$ cat src/rtl/cbd_poly_buf_pkg.sv
`default_nettype none
// ============================================================================
// Module      : cbd_poly_buf_pkg
// Description : Shared Kyber configuration constants and the state encoding
//               for the CBD polynomial buffer.
//               KYBER_Q    - Kyber modulus
//               KYBER_N    - polynomial length in coefficients
//               CBD_BEAT_W - width of one CBD input beat
//               CBD_COEF_W - width of one CBD coefficient lane
//               COEF_W     - width of one reduced coefficient
// Revision    : 1.0 - initial release
// ============================================================================
package cbd_poly_buf_pkg;

    localparam int KYBER_Q    = 3329;
    localparam int KYBER_N    = 256;
    localparam int CBD_BEAT_W = 48;
    localparam int CBD_COEF_W = 3;
    localparam int CBD_LANES  = CBD_BEAT_W / CBD_COEF_W;
    localparam int COEF_W     = 12;

    // Buffer FSM encoding
    typedef logic [1:0] state_t;
    localparam state_t S_IDLE  = 2'd0;
    localparam state_t S_FILL  = 2'd1;
    localparam state_t S_DRAIN = 2'd2;
    localparam state_t S_DONE  = 2'd3;

endpackage
`default_nettype wire

$ cat src/rtl/cbd_modq3.sv
`default_nettype none
// ============================================================================
// Module      : cbd_modq3
// Description : Maps one 3-bit two's-complement CBD coefficient to its
//               residue in [0, Q-1]. A negative value c becomes Q+c, which
//               for a 3-bit pattern equals (Q-8) + unsigned(pattern).
//               The pattern 3'b100 (-4) is outside the CBD range; it still
//               maps through the same formula (Q-4) and raises err.
// Ports       : cbd     in  3   two's-complement coefficient
//               residue out 12  reduced coefficient
//               err     out 1   cbd was 3'b100
// Revision    : 1.0 - initial release
// ============================================================================
module cbd_modq3
    import cbd_poly_buf_pkg::*;
#(
    parameter int Q = KYBER_Q
) (
    input  logic [CBD_COEF_W-1:0] cbd,
    output logic [COEF_W-1:0]     residue,
    output logic                  err
);

    localparam logic [COEF_W-1:0] c_neg_base = COEF_W'(Q - 8);

    always_comb begin
        if (cbd[CBD_COEF_W-1]) begin
            residue = c_neg_base + {{(COEF_W-CBD_COEF_W){1'b0}}, cbd};
        end else begin
            residue = {{(COEF_W-CBD_COEF_W){1'b0}}, cbd};
        end
        err = (cbd == 3'b100);
    end

endmodule
`default_nettype wire

$ cat src/rtl/cbd_poly_buf.sv
`default_nettype none
// ============================================================================
// Module      : cbd_poly_buf
// Description : Collects one polynomial of CBD coefficients arriving LANES
//               per beat, reduces every lane into [0, Q-1] as it is written,
//               then streams the polynomial out one coefficient per transfer
//               in index order, followed by a one-cycle done pulse.
// Ports       : i_clk          in  1         clock, rising edge
//               i_rstn         in  1         async active-low reset
//               i_coeffs       in  3*LANES   beat, lane 0 in the top bits
//               i_coeffs_valid in  1         beat valid
//               o_coeffs_ready out 1         beat accepted this cycle
//               o_coef         out 12        reduced coefficient
//               o_coef_idx     out log2(N)   index of o_coef
//               o_coef_valid   out 1         o_coef/o_coef_idx valid
//               i_coef_ready   in  1         consumer accepts o_coef
//               o_done         out 1         pulse after last coefficient
//               o_err          out 1         sticky, a lane carried 3'b100
// Revision    : 1.0 - initial release
// ============================================================================
module cbd_poly_buf
    import cbd_poly_buf_pkg::*;
#(
    parameter int N     = KYBER_N,
    parameter int LANES = CBD_LANES,
    parameter int Q     = KYBER_Q
) (
    input  logic                          i_clk,
    input  logic                          i_rstn,
    input  logic [CBD_COEF_W*LANES-1:0]   i_coeffs,
    input  logic                          i_coeffs_valid,
    output logic                          o_coeffs_ready,
    output logic [COEF_W-1:0]             o_coef,
    output logic [$clog2(N)-1:0]          o_coef_idx,
    output logic                          o_coef_valid,
    input  logic                          i_coef_ready,
    output logic                          o_done,
    output logic                          o_err
);

    localparam int IDX_W  = $clog2(N);
    localparam int BEATS  = N / LANES;
    localparam int BEAT_W = $clog2(BEATS);

    localparam logic [BEAT_W-1:0] c_last_beat = BEAT_W'(BEATS - 1);
    localparam logic [IDX_W-1:0]  c_last_idx  = IDX_W'(N - 1);

    state_t             r_state;
    state_t             w_state_nxt;
    logic [BEAT_W-1:0]  r_beat_cnt;
    logic [IDX_W-1:0]   r_idx;
    logic               r_err;

    logic               w_beat_xfer;
    logic               w_coef_xfer;

    logic [COEF_W-1:0]  w_res      [LANES];
    logic [LANES-1:0]   w_lane_err;

    logic [COEF_W-1:0]  r_buf      [N];

    assign w_beat_xfer = i_coeffs_valid & o_coeffs_ready;
    assign w_coef_xfer = o_coef_valid & i_coef_ready;

    // ------------------------------------------------------------------
    // Per-lane reduction; lane 0 sits in the most significant bits.
    // ------------------------------------------------------------------
    for (genvar j = 0; j < LANES; j++) begin : g_lane
        cbd_modq3 #(
            .Q (Q)
        ) u_modq3 (
            .cbd     (i_coeffs[CBD_COEF_W*(LANES-1-j) +: CBD_COEF_W]),
            .residue (w_res[j]),
            .err     (w_lane_err[j])
        );
    end

    // ------------------------------------------------------------------
    // Coefficient register file. Each entry knows statically which beat
    // and lane feed it, so the write side is just an enable compare.
    // No reset: every entry is rewritten before the drain can read it.
    // ------------------------------------------------------------------
    for (genvar e = 0; e < N; e++) begin : g_buf
        localparam int c_beat = e / LANES;
        localparam int c_lane = e % LANES;

        always_ff @(posedge i_clk) begin
            if (w_beat_xfer && (r_beat_cnt == BEAT_W'(c_beat))) begin
                r_buf[e] <= w_res[c_lane];
            end
        end
    end

    // ------------------------------------------------------------------
    // FSM: state register
    // ------------------------------------------------------------------
    always_ff @(posedge i_clk or negedge i_rstn) begin
        if (!i_rstn) begin
            r_state <= S_IDLE;
        end else begin
            r_state <= w_state_nxt;
        end
    end

    // ------------------------------------------------------------------
    // FSM: next-state logic
    // ------------------------------------------------------------------
    always_comb begin
        w_state_nxt = r_state;
        case (r_state)
            S_IDLE: begin
                if (w_beat_xfer) begin
                    w_state_nxt = S_FILL;
                end
            end
            S_FILL: begin
                if (w_beat_xfer && (r_beat_cnt == c_last_beat)) begin
                    w_state_nxt = S_DRAIN;
                end
            end
            S_DRAIN: begin
                if (w_coef_xfer && (r_idx == c_last_idx)) begin
                    w_state_nxt = S_DONE;
                end
            end
            S_DONE: begin
                w_state_nxt = S_IDLE;
            end
            default: begin
                w_state_nxt = S_IDLE;
            end
        endcase
    end

    // ------------------------------------------------------------------
    // FSM: outputs. Ready is gated by the reset pin so that it drops the
    // moment reset is asserted, not at the next clock.
    // ------------------------------------------------------------------
    always_comb begin
        o_coeffs_ready = 1'b0;
        o_coef_valid   = 1'b0;
        o_done         = 1'b0;
        case (r_state)
            S_IDLE,
            S_FILL:  o_coeffs_ready = i_rstn;
            S_DRAIN: o_coef_valid   = 1'b1;
            S_DONE:  o_done         = 1'b1;
            default: o_done         = 1'b0;
        endcase
        o_coef = o_coef_valid ? r_buf[r_idx] : '0;
    end

    assign o_coef_idx = r_idx;
    assign o_err      = r_err;

    // ------------------------------------------------------------------
    // Beat counter: advances on every accepted beat, wraps after the last
    // beat of the polynomial; holds across upstream bubbles.
    // ------------------------------------------------------------------
    always_ff @(posedge i_clk or negedge i_rstn) begin
        if (!i_rstn) begin
            r_beat_cnt <= '0;
        end else if (w_beat_xfer) begin
            if (r_beat_cnt == c_last_beat) begin
                r_beat_cnt <= '0;
            end else begin
                r_beat_cnt <= r_beat_cnt + BEAT_W'(1);
            end
        end
    end

    // ------------------------------------------------------------------
    // Drain index: advances only on an accepted coefficient, so output
    // data and index hold while the consumer stalls.
    // ------------------------------------------------------------------
    always_ff @(posedge i_clk or negedge i_rstn) begin
        if (!i_rstn) begin
            r_idx <= '0;
        end else if (w_coef_xfer) begin
            if (r_idx == c_last_idx) begin
                r_idx <= '0;
            end else begin
                r_idx <= r_idx + IDX_W'(1);
            end
        end
    end

    // ------------------------------------------------------------------
    // Sticky error: only lanes of beats actually accepted count.
    // ------------------------------------------------------------------
    always_ff @(posedge i_clk or negedge i_rstn) begin
        if (!i_rstn) begin
            r_err <= 1'b0;
        end else if (w_beat_xfer && (|w_lane_err)) begin
            r_err <= 1'b1;
        end
    end

endmodule
`default_nettype wire

$ cat config.mk
export PLATFORM = asap7
export DESIGN_NAME = cbd_poly_buf
export DESIGN_NICKNAME = d
export VERILOG_FILES = /design/src/rtl/cbd_poly_buf_pkg.sv /design/src/rtl/cbd_modq3.sv /design/src/rtl/cbd_poly_buf.sv
export SDC_FILE = /design/constraint.sdc
export NUM_CORES = 1
export LEC_CHECK = 0
export BUFFER_PORTS_ARGS = -buffer_cell BUFx2_ASAP7_75t_R
export CAP_MARGIN = 20
export CORE_AREA = 1 1 41.2 41.4
export CORNER = TC
export DETAILED_ROUTE_END_ITERATION = 6
export DIE_AREA = 0 0 42.2 42.4
export PLACE_DENSITY = 0.73
export SYNTH_ARGS = -nofsm -noshare
export SYNTH_HDL_FRONTEND = slang
export SYNTH_SLANG_ARGS = --single-unit
export TNS_END_PERCENT = 1
$ cat constraint.sdc
# times in ps, capacitances in fF
create_clock -name i_clk -period 660 [get_ports i_clk]
set_clock_uncertainty 5 [all_clocks]
set_input_delay 33 -clock i_clk [delete_from_list [all_inputs] [get_ports i_clk]]
set_output_delay 33 -clock i_clk [all_outputs]
set_load 1 [all_outputs]
==> results of run 1 <==
## per-stage QoR
| stage | hold slack (ps) | power, W | std cells |
|---|---|---|---|
| floorplan | 6.84 | 0.00810 | 6912 |
| detailed placement | 39.6 | 0.00845 | 6844 |
| CTS | 0.0613 | 0.0101 | 7042 |
| global route | 1.49 | 0.0104 | 7077 |
| finish | 8.14 | 0.0101 | 7077 |
| global placement | 39.7 | 0.00842 | 6838 |
## layout make-up
class | count | share of cell area [%]
multi-input cells | 4443 | 47.6
flip-flops and latches | 1295 | 42.0
repair buffers | 335 | 3.55
clock buffers | 108 | 2.97
inverters | 493 | 2.41
well taps | 373 | 1.20
clock inverters | 14 | 0.189
tie cells | 16 | 0.0775
## power by group
group | total [W] | switching [W] | internal, W
sequential | 0.00501 | 0.000680 | 0.00433
combinational | 0.00344 | 0.00149 | 0.00195
clock | 0.00169 | 0.000834 | 0.000855
total | 0.0101 | 0.00301 | 0.00713
## flip-flops by register name, indices dropped and copies added, names as in the netlist
name	flops
o_err	1
r_beat_cnt	4
r_buf	1280
r_state	2
o_coef_idx	8
## synth_stat cells (13+ instances only)
library cell	n	area share, %
AND2x2	263	2.6
AOI221x1	13	0.30
INVx1	491	2.4
OAI22x1	14	0.23
DFFASRHQNx1	15	0.65
XNOR2x2	24	0.44
BUFx3	36	0.36
AO221x1	110	1.8
AND4x1	14	0.16
NOR2x1	577	5.7
NAND2x1	654	6.5
AOI21x1	46	0.61
OA211x2	237	3.1
OR2x2	64	0.64
AO32x1	37	0.49
AO21x1	1065	11
DFFHQNx1	1280	42
BUFx2	615	5.1
OA22x2	25	0.41
XOR2x2	17	0.31
OA33x2	24	0.40
AND3x1	217	2.2
OA21x2	763	8.8
OR3x1	109	1.1
OAI21x1	82	1.1
OR4x1	52	0.60
## cell usage in the layout, fill, tap and decap left out, drive strengths merged
master / count
TIELO: 1
OA33: 24
XNOR2: 24
OAI21: 82
INV: 506
OA22: 25
AOI22: 4
TIEHI: 15
AND2: 263
CKINVDC: 1
OA21: 763
AO31: 4
BUF: 443
XOR2: 17
AOI21: 46
AND3: 219
AO33: 8
NOR2: 577
DFFHQN: 1280
OR2: 64
OA211: 237
OR3: 109
OR4: 52
AO32: 37
AO221: 110
AND5: 1
AOI211: 6
OAI22: 14
NAND2: 655
AOI221: 13
OA31: 2
AO21: 1065
AND4: 14
OA222: 8
DFFASRHQN: 15
## kinds of logic after synthesis
group	count (synthesis)	synth area share, %
compound gates	2448	28.5
simple gates	1954	19.5
flops	1295	43.0
buf+inv	1158	8.18
xor+xnor	41	0.746
other cells	2	0.00993
## metal layers
metal / up-vias / part of all wire [%] / track usage, %
M5: 36 / 2.8 / 3.15
M2: 35300 / 33 / 36.3
M1: 22700 / - / -
M7: - / 0 / 0
M4: 508 / 17 / 5.54
M3: 5651 / 47 / 31.5
M6: 0 / 0.17 / 0
## critical path: cells and delay by family (launching register included)
family / cells / cell delay [ps]
flip-flops: 1 / 74
AND/OR/NAND/NOR: 3 / 96
AO/OA/AOI/OAI: 4 / 188
buffers and inverters: 4 / 97
## path summary, 6_finish.rpt
kind                                from            end  slack (ps)
max                        o_coef_idx[1]      o_coef[1]         -13
min reg2reg                r_buf[130][0]  r_buf[130][0]          52
max reg2reg                   r_state[1]   r_buf[92][8]         139
max in group asynchronous         i_rstn  o_coef_idx[0]         562
min                         i_coeffs[29]  r_buf[86][10]           8
min in group asynchronous         i_rstn  r_beat_cnt[3]          13
## timing repair
action,4_1_cts,5_1_grt
setup buffers,0,4
endpoints found under the setup margin,0,9
hold buffers,76,22
gates resized for setup,0,7
hold endpoints to repair,275,21
==> results by group, run 1 <==
STA
  • Final period utilization: 102%
  • Setup tns final: -13.2 ps
  • Final min period: 673 ps
  • Relative slew slack: a little over a fifth
  • RSZ-0062 raised after global routing: yes
  • Slew @ Worst Pin: around 250 ps
  • # setup viols final: 1
  • Setup ws final: -13.2 ps
  • Final hold violation count: 0
  • Max-slew violations: 0
  • Maximum clock rate: around 1500 MHz

Clock tree
  • Clock sinks: between 1,000 and 1,500
  • Clock Latency Late Sink: roughly 110 ps
  • TritonCTS clock tree: done
  • H-tree Lvls: 3
  • Clock Path Buffers: 3
  • Reg clk slew, reported paths: ~18 ps
  • Clk root buf: BUFx8
  • CTS Buf Count: 69

Detailed routing
  • Wire per inst: ~3.5 µm
  • Total number of vias: around 64,000
  • DR WL M4: slightly above 4000 µm
  • Post-DRT Antenna Nets: 0
  • DR WL M3: about 11,000 µm
  • Residual DRC: 0
  • M2 WL: just over 8000 µm
  • Drt via density: 9.07
  • Post-Route WL: roughly 24,000 µm
  • Iter 0 DRT Violations: ~1,700
  • Router iterations before antenna repair: 5

Critical path
  • Element type at the critical path end: primary output
  • Crit path launch type: flip-flop
  • Worst setup path category: reg2out
  • CP max stage cell: DFFASRHQNx1
  • R2R depth: 7
  • Worst-path cell chain: BUFx3, BUFx6f, BUFx12f, OA211x2, OR4x1, OA211x2, OA33x2, AND3x1, OR4x1, OA211x2, BUFx2
  • Critical Path Fanout Max: 89
  • Worst path max stage delay: ~74 ps
  • Critical path data arrival time: 635 ps
  • Crit path top cell by count: OA211x2
  • WP data required: about 620 ps

Global routing
  • Vias in the first global route: 54,000
  • Grt ovf: 0
  • Global-route wire length before repair: approximately 34,000 µm
  • Largest net degree at the start of global routing: approximately 210
  • Total Routing Usage GR: between 15 and 20%

Placed design
  • DP HPWL: between 10,000 and 15,000 µm
  • Routability cong.: approximately 0.6
  • Area after DPL: about 870 µm²
  • Port Buffer Count: 74
  • Dpl ws: about 130 ps

Finish
  • Filler cells: 7,965
  • Antenna cells: 0
  • Area occupied by multi-input gates: about 430 µm²
  • Layout net count: roughly 6,700
  • Area grow syn2layout: 2.49%
  • Utilization after layout: 55.9%
  • Final Cell Area: approximately 900 µm²
  • FF+latch area: 379 µm²
  • Share of layout cells above drive strength 1: ~28%

Outcome
  • Status: complete, but fails checks
  • Failing checks: setup timing

Synthesis
  • Yosys warns: 1
  • Synth Flop Type: DFFHQNx1
  • Distinct cells, synth: 41
  • Async SR Flop Fraction: about 1.2%
  • Avg Cell Area, Syn: 0.128 µm²
  • Sequential fraction of the synthesis area: a little over two fifths
  • Synthesized flop and latch total: 1,295
  • Mapped cell area: between 800 and 900 µm²
  • Syn Inst Count: between 6,000 and 7,000

Floorplanning
  • Core ar.: 0.00161 mm²
  • Die height: roughly 42 µm
  • Die Width: approximately 42 µm
  • Rows: between 100 and 150
  • Initial Utilization: 54.6%
  • Io pins: 76
  • Die ar.: 0.00179 mm²

Job
  • Max Cap Violations: 0

Power
  • Peak VDD IR: ~3.7 mV
  • Cell Pwr Density: about 11,000 mW/mm²
  • P_leak: just over 800 nW

Worst hold path
  • Hold path depth: 3
  • Hold Crit Class: in2reg
Note: power is estimated with default switching activity, not from simulation.
==> run 2: changes to the inputs <==
clock period = 870 ps   (was 660 ps; I/O delays follow)
==> run 2 against run 1 <==
The flow finishes with violations (slew limit). Sequential cell count stayed put. Critical endpoint is now o_coef[11]. Routed wire length shrank 1.0%. Cell count fell by 1.2%. Die area stayed put. Largest cell class unchanged. Largest power group unchanged. Clock-buffer cell count increased by 7.
==> results by group, run 2 (same netlist as run 1, synthesis figures left out) <==
Outcome
  • Status: complete, but fails checks
  • Failing checks: slew limit

Detailed routing
  • Residual DRC: 0 (unchanged)
  • Post-Route WL: 24,200 µm (-1.0%)
  • Drt via density: 9.07 (about the same)
  • Iter 0 DRT Violations: 1,969 (+14%)
  • Total number of vias: 63,400 (-1.2%)
  • Post-DRT Antenna Nets: 0 (unchanged)
  • Router iterations before antenna repair: 4 (-1)
  • Wire per inst: 3.46 µm (+0.19%)

Clock tree
  • Setup Fix Bufs, Post-CTS: 0 (unchanged)
  • Clock sinks: 1,295 (unchanged)
  • Clock Latency Late Sink: 110 ps (about the same)
  • Clk root buf: BUFx8
  • TritonCTS clock tree: done
  • Clock Path Buffers: 3 (unchanged)
  • Reg clk slew, reported paths: 19 ps (about the same)
  • CTS Buf Count: 70 (+1.4%)
  • H-tree Lvls: 3 (unchanged)

Placed design
  • DP HPWL: 13,500 µm (-2.6%)
  • Routability cong.: 0.593 (-2.3%)
  • Port Buffer Count: 74 (unchanged)

STA
  • Setup tns final: 0 ps (+13.2 ps)
  • Max-slew violations: 51 (+51)
  • Final hold violation count: 0 (unchanged)
  • Final min period: around 810 ps
  • Min Hold Slack: 8.18 ps (+0.0365 ps)
  • Maximum clock rate: roughly 1200 MHz
  • # setup viols final: 0 (-1)
  • Slew @ Worst Pin: 352 ps (+99.9 ps)
  • RSZ-0062 raised after global routing: no
  • Relative slew slack: -10.0% (-31 points)
  • Final period utilization: about 93%

Finish
  • Layout net count: 6,616 (-1.3%)
  • Share of layout cells above drive strength 1: 27.5% (-0.95 points)
  • Antenna cells: 0 (unchanged)
  • Utilization after layout: 55.4% (-0.50 points)
  • Filler cells: 8,008 (+0.54%)
  • Area grow syn2layout: 1.56%
  • Most frequent cells in the layout: DFFHQNx1, AO21x1, OA21x2
  • Largest Register: r_buf
  • Most common cell after layout, fill and taps aside: DFFHQNx1
  • Max reg flops: 1,280 (unchanged)

Power
  • Peak VDD IR: 2.61 mV (-29%)
  • Sequential Power Share: 49.4% (about the same)
  • P_sw: 0.00228 W (-24%)
  • Cell internal pwr: 0.00542 W (-24%)
  • Comb power frac: 33.7% (-0.3 points)
  • Cell Pwr Density: 8600 mW/mm² (-23%)
  • P_leak: 810 nW (-2.2%)
  • Net Sw Frac: 29.6% (-0.092 points)
  • Clk pwr share: 16.9% (+0.2 points)

Global routing
  • Largest net degree at the start of global routing: 144 (-30%)
  • Grt ovf: 0 (unchanged)
  • Total Routing Usage GR: 15.6% (-0.065 points)
  • Global-route wire length before repair: 34,100 µm (-0.33%)
  • Vias in the first global route: 53,800 (-0.38%)

Floorplanning
  • Die ar.: 0.00179 mm² (unchanged)
  • Rows: 149 (unchanged)
  • Die Width: 42.2 µm (unchanged)
  • Die height: 42.4 µm (unchanged)
  • Core ar.: 0.00161 mm² (unchanged)
  • Initial Utilization: 54.6% (unchanged)
  • Io pins: 76 (unchanged)

Critical path
  • CP Depth: 10 (-1)
  • Critical Path Fanout Max: 89 (unchanged)
  • WP buf/inv: 3 (-1)
  • Worst setup path category: reg2out
  • Worst-path cell chain: INVx5, BUFx10, OA211x2, AO221x1, OA211x2, OA33x2, OA21x2, OR4x1, AND3x1, BUFx2
  • Critical path data arrival time: 760 ps (+125 ps)
  • R2R depth: 7 (unchanged)
  • Worst path max stage delay: 112 ps (+39 ps)
  • Crit path launch type: flip-flop
  • CP max stage cell: OA211x2
  • Element type at the critical path end: primary output
  • WP data required: 822 ps (+200 ps)
  • Crit path top cell by count: OA211x2
  • CP top delay family: compound AO/OA/AOI/OAI gates

Job
  • Max Cap Violations: 0 (unchanged)

Worst hold path
  • Hold Crit Class: in2reg
  • Hold path depth: 4 (+1)
-- run 2: path summary, 6_finish.rpt --
check / start / end / slack, ps
setup / recovery: o_coef_idx[0] / o_coef[11] / 62
hold / removal: i_coeffs[37] / r_buf[131][7] / 8
setup reg to reg: r_beat_cnt[3] / r_buf[145][0] / 219
hold reg to reg: r_buf[130][0] / r_buf[130][0] / 52
max in group asynchronous: i_rstn / o_coef_idx[6] / 800
min in group asynchronous: i_rstn / r_state[1] / 22
-- run 2: repair_timing --
item,in CTS,in global routing
hold buffers,47,10
hold endpoints to repair,224,10
gates resized for setup,0,0
-- run 2: final cells by class --
class	instances	area, µm²	area share [%]
Multi-Input combinational cell	4443	430	48.1
Sequential cell	1295	379	42.3
Clock buffer	115	27.8	3.11
Timing Repair Buffer	245	22.9	2.56
Inverter	493	21.8	2.43
Tap cell	373	10.9	1.22
Clock inverter	11	1.87	0.209
Tie cell	16	0.700	0.0782
-- run 2: worst min-delay path, cell delays in order --
cell	delay, ps
BUFx2	23
AOI21x1	20
BUFx2	27
AO21x1	22
-- run 2: layer usage --
metal	global-route usage [%]	vias to the layer above	share of wire (%)	routed length (µm)
M5	2.29	32	2.0	481
M4	4.99	413	16	3860
M2	36.7	35100	34	8240
M6	0.106	0	0.17	40
M3	31.9	5319	48	11500
M7	0	-	0	0
M1	-	22500	-	-
-- run 2: power by group through the flow --
| stage | clock [W] | combinational (W) | sequential [W] |
|---|---|---|---|
| 4_1_cts | 0.00129 | 0.00256 | 0.00380 |
| 6_report | 0.00130 | 0.00259 | 0.00380 |
| 5_1_grt | 0.00134 | 0.00269 | 0.00384 |
| 3_5_place_dp | 0 | 0.00254 | 0.00386 |
| 2_1_floorplan | 0 | 0.00233 | 0.00381 |
| 3_3_place_gp | 0 | 0.00251 | 0.00386 |
-- run 2: per-stage QoR --
step,total power [W],setup slack [ps],instance area (µm²),instances
floorplan,0.00615,438,882,6912
global placement,0.00637,245,859,6794
detailed placement,0.00640,245,860,6802
CTS,0.00765,117,893,6975
global route,0.00787,58.7,895,6991
finish,0.00769,61.6,895,6991
==> run 3: changes to the inputs <==
CELL_PAD_IN_SITES_DETAIL_PLACEMENT = 0   (was not set)
CELL_PAD_IN_SITES_GLOBAL_PLACEMENT = 1   (was not set)
PLACE_DENSITY = not set   (was 0.73)
PLACE_DENSITY_LB_ADDON = 0.1   (was not set)
==> run 3 against run 2 <==
The run still ends with slew limit unresolved. Global-route usage is 0.70 points higher. Utilization hardly changed. Setup slack better by 19 ps. Register-to-register slack better by 13 ps. Non-clock buffer count is 14 lower. Maximum frequency is 2.4% higher. Via count hardly changed. Die area stayed put. Combinational power hardly changed. Clock power hardly changed. Clock-buffer cell count is 1 higher. First-iteration DRC count is 15% lower. Largest cell class unchanged. Highest routed layer unchanged.
==> results by group, run 3 (same netlist as run 1, synthesis figures left out) <==
Outcome
  • Status: complete, but fails checks
  • Failing checks: slew limit

Global routing
  • Total Routing Usage GR: 16.3% (+0.70 points)
  • Global-route wire length before repair: 35,100 µm (+2.8%)
  • Vias in the first global route: 52,500 (-2.3%)
  • Grt ovf: 0 (unchanged)
  • Largest net degree at the start of global routing: 145 (+0.69%)

Floorplanning
  • Die height: 42.4 µm (unchanged)
  • Die ar.: 0.00179 mm² (unchanged)
  • Io pins: 76 (unchanged)
  • Die Width: 42.2 µm (unchanged)
  • Initial Utilization: 54.6% (unchanged)
  • Rows: 149 (unchanged)
  • Core ar.: 0.00161 mm² (unchanged)

Power
  • Overall Power: 0.00772 W (+0.41%)
  • Cell Pwr Density: 8630 mW/mm² (+0.43%)
  • P_leak: 811 nW (about the same)
  • Peak VDD IR: 3.17 mV (+21%)

Clock tree
  • Reg clk slew, reported paths: 18 ps (about the same)
  • Clock Latency Late Sink: 111 ps (about the same)
  • TritonCTS clock tree: done
  • Clock sinks: 1,295 (unchanged)
  • Clock Path Buffers: 3 (unchanged)
  • H-tree Lvls: 3 (unchanged)
  • PostCTS Resize Cnt: 0 (unchanged)
  • CTS Buf Count: 72 (+2.9%)
  • Setup Fix Bufs, Post-CTS: 0 (unchanged)
  • Clk root buf: BUFx8
  • Hold_buf cts: 46 (-2.1%)

STA
  • Maximum clock rate: 1270 MHz (+2.4%)
  • Slew @ Worst Pin: 347 ps (-4.78 ps)
  • Setup ws final: 80.9 ps (+19.3 ps)
  • Final hold violation count: 0 (unchanged)
  • Final period utilization: 90.7% (-2.2 points)
  • Min Hold Slack: 11.3 ps (+3.16 ps)
  • Relative slew slack: -8.51% (+1.5 points)
  • RSZ-0062 raised after global routing: no
  • # setup viols final: 0 (unchanged)
  • Max-slew violations: 37 (-27%)
  • Final min period: 789 ps (-19.3 ps)
  • Setup tns final: 0 ps (unchanged)

Critical path
  • CP Capture Point: o_coef[0]
  • Capture point of the worst reg-to-reg path: r_buf[173][1]
  • WP data required: 822 ps (about the same)
  • Crit path launch type: flip-flop
  • Worst-path cell chain: INVx5, NAND2x2, BUFx6f, BUFx3, NOR2x1, OR4x1, AO32x1, OA211x2, OA21x2, OA31x2, BUFx2
  • WP buf/inv: 4 (+1)
  • CP top delay family: buffers and inverters
  • Element type at the critical path end: primary output
  • Worst path max stage delay: 128 ps (+16 ps)
  • CP Depth: 11 (+1)
  • R2R depth: 5 (-2)
  • Reg2reg start: r_beat_cnt[3]
  • CP max stage cell: DFFASRHQNx1
  • Setup crit start: o_coef_idx[1]
  • Critical Path Fanout Max: 36 (-60%)
  • Reg2Reg Setup Slack: 232 ps (+13 ps)
  • Worst setup path category: reg2out
  • Critical path data arrival time: 741 ps (-19 ps)

Placed design
  • Dpl ws: 221 ps (-24.0 ps)
  • DP HPWL: 14,200 µm (+5.1%)
  • Port Buffer Count: 74 (unchanged)
  • Dpl cells: 6,803 (+0.015%)
  • Routability cong.: 0.603 (+1.6%)

Finish
  • Area grow syn2layout: 1.55% (about the same)
  • Most common cell after layout, fill and taps aside: DFFHQNx1
  • Fin cells: 6,979 (-0.17%)
  • FF+latch area: 379 µm² (unchanged)
  • Max reg flops: 1,280 (unchanged)
  • Most frequent cells in the layout: DFFHQNx1, AO21x1, OA21x2
  • Share of layout cells above drive strength 1: 27.3% (-0.13 points)
  • Largest Register: r_buf
  • Filler cells: 8,387 (+4.7%)
  • Antenna cells: 0 (unchanged)
  • Area occupied by multi-input gates: 430 µm² (unchanged)
  • Layout net count: 6,604 (-0.18%)

Detailed routing
  • DR WL M3: 11,800 µm (+2.0%)
  • Total number of vias: 63,400 (-0.0047%)
  • Post-Route WL: 25,400 µm (+4.9%)
  • Router iterations before antenna repair: 5 (+1)
  • Residual DRC: 0 (unchanged)
  • DR WL M4: 3580 µm (-7.3%)
  • M2 WL: 9600 µm (+16%)
  • Drt via density: 9.09 (+0.17%)
  • Iter 0 DRT Violations: 1,669 (-15%)
  • Wire per inst: 3.63 µm (+5.1%)
  • Post-DRT Antenna Nets: 0 (unchanged)

Worst hold path
  • Hold Crit Class: in2reg

Job
  • Max Cap Violations: 0 (unchanged)
## run 3: changes by cell type in the layout (fill, tap and decap cells not counted), sizes merged
cell / change
INV: +2
CKINVDC: -1
BUF: -13
## run 3: routing by layer
| metal | part of all wire [%] | global-route usage [%] |
|---|---|---|
| M2 | 38 | 40.1 |
| M3 | 46 | 32.3 |
| M4 | 14 | 5.30 |
| M5 | 1.6 | 1.95 |
| M6 | 0.035 | 0 |
| M7 | 0 | 0 |
## run 3: cell type report
cell class                      instances  area share (%)
Inverter                              493            2.43
Timing Repair Buffer                  231            2.47
Tie cell                               16          0.0782
Clock buffer                          116            3.21
Sequential cell                      1295            42.4
Clock inverter                         12           0.178
Multi-Input combinational cell       4443            48.1
Tap cell                              373            1.22
## run 3: worst min path at each step
stage | endpoint | start | depth (start not counted) | slack, ps
floorplan | o_coef_idx[0] | i_rstn | 0 | 17
global placement | o_err | i_rstn | 1 | 51
detailed placement | o_err | i_rstn | 1 | 51
CTS | r_buf[19][7] | i_coeffs[36] | 3 | 0.4
global route | r_buf[117][10] | i_coeffs[32] | 3 | 4
finish | r_buf[173][7] | i_coeffs[6] | 4 | 11
## run 3: per-stage QoR
stage / utilization (%) / area, µm²
global placement: 53.2 / 858
floorplan: - / 882
detailed placement: 53.3 / 861
global route: 55.4 / 895
finish: 55.4 / 895
CTS: 55.4 / 894
## run 3: power by group
part / switching, W / total, W / internal (W)
combinational: 0.00114 / 0.00260 / 0.00146
sequential: 0.000508 / 0.00379 / 0.00329
clock: 0.000640 / 0.00133 / 0.000688
## run 3: tightest hold or removal path, cell delays in order
cell     delay [ps]
BUFx2            24
AOI21x1          27
AND3x1           23
AO21x1           18
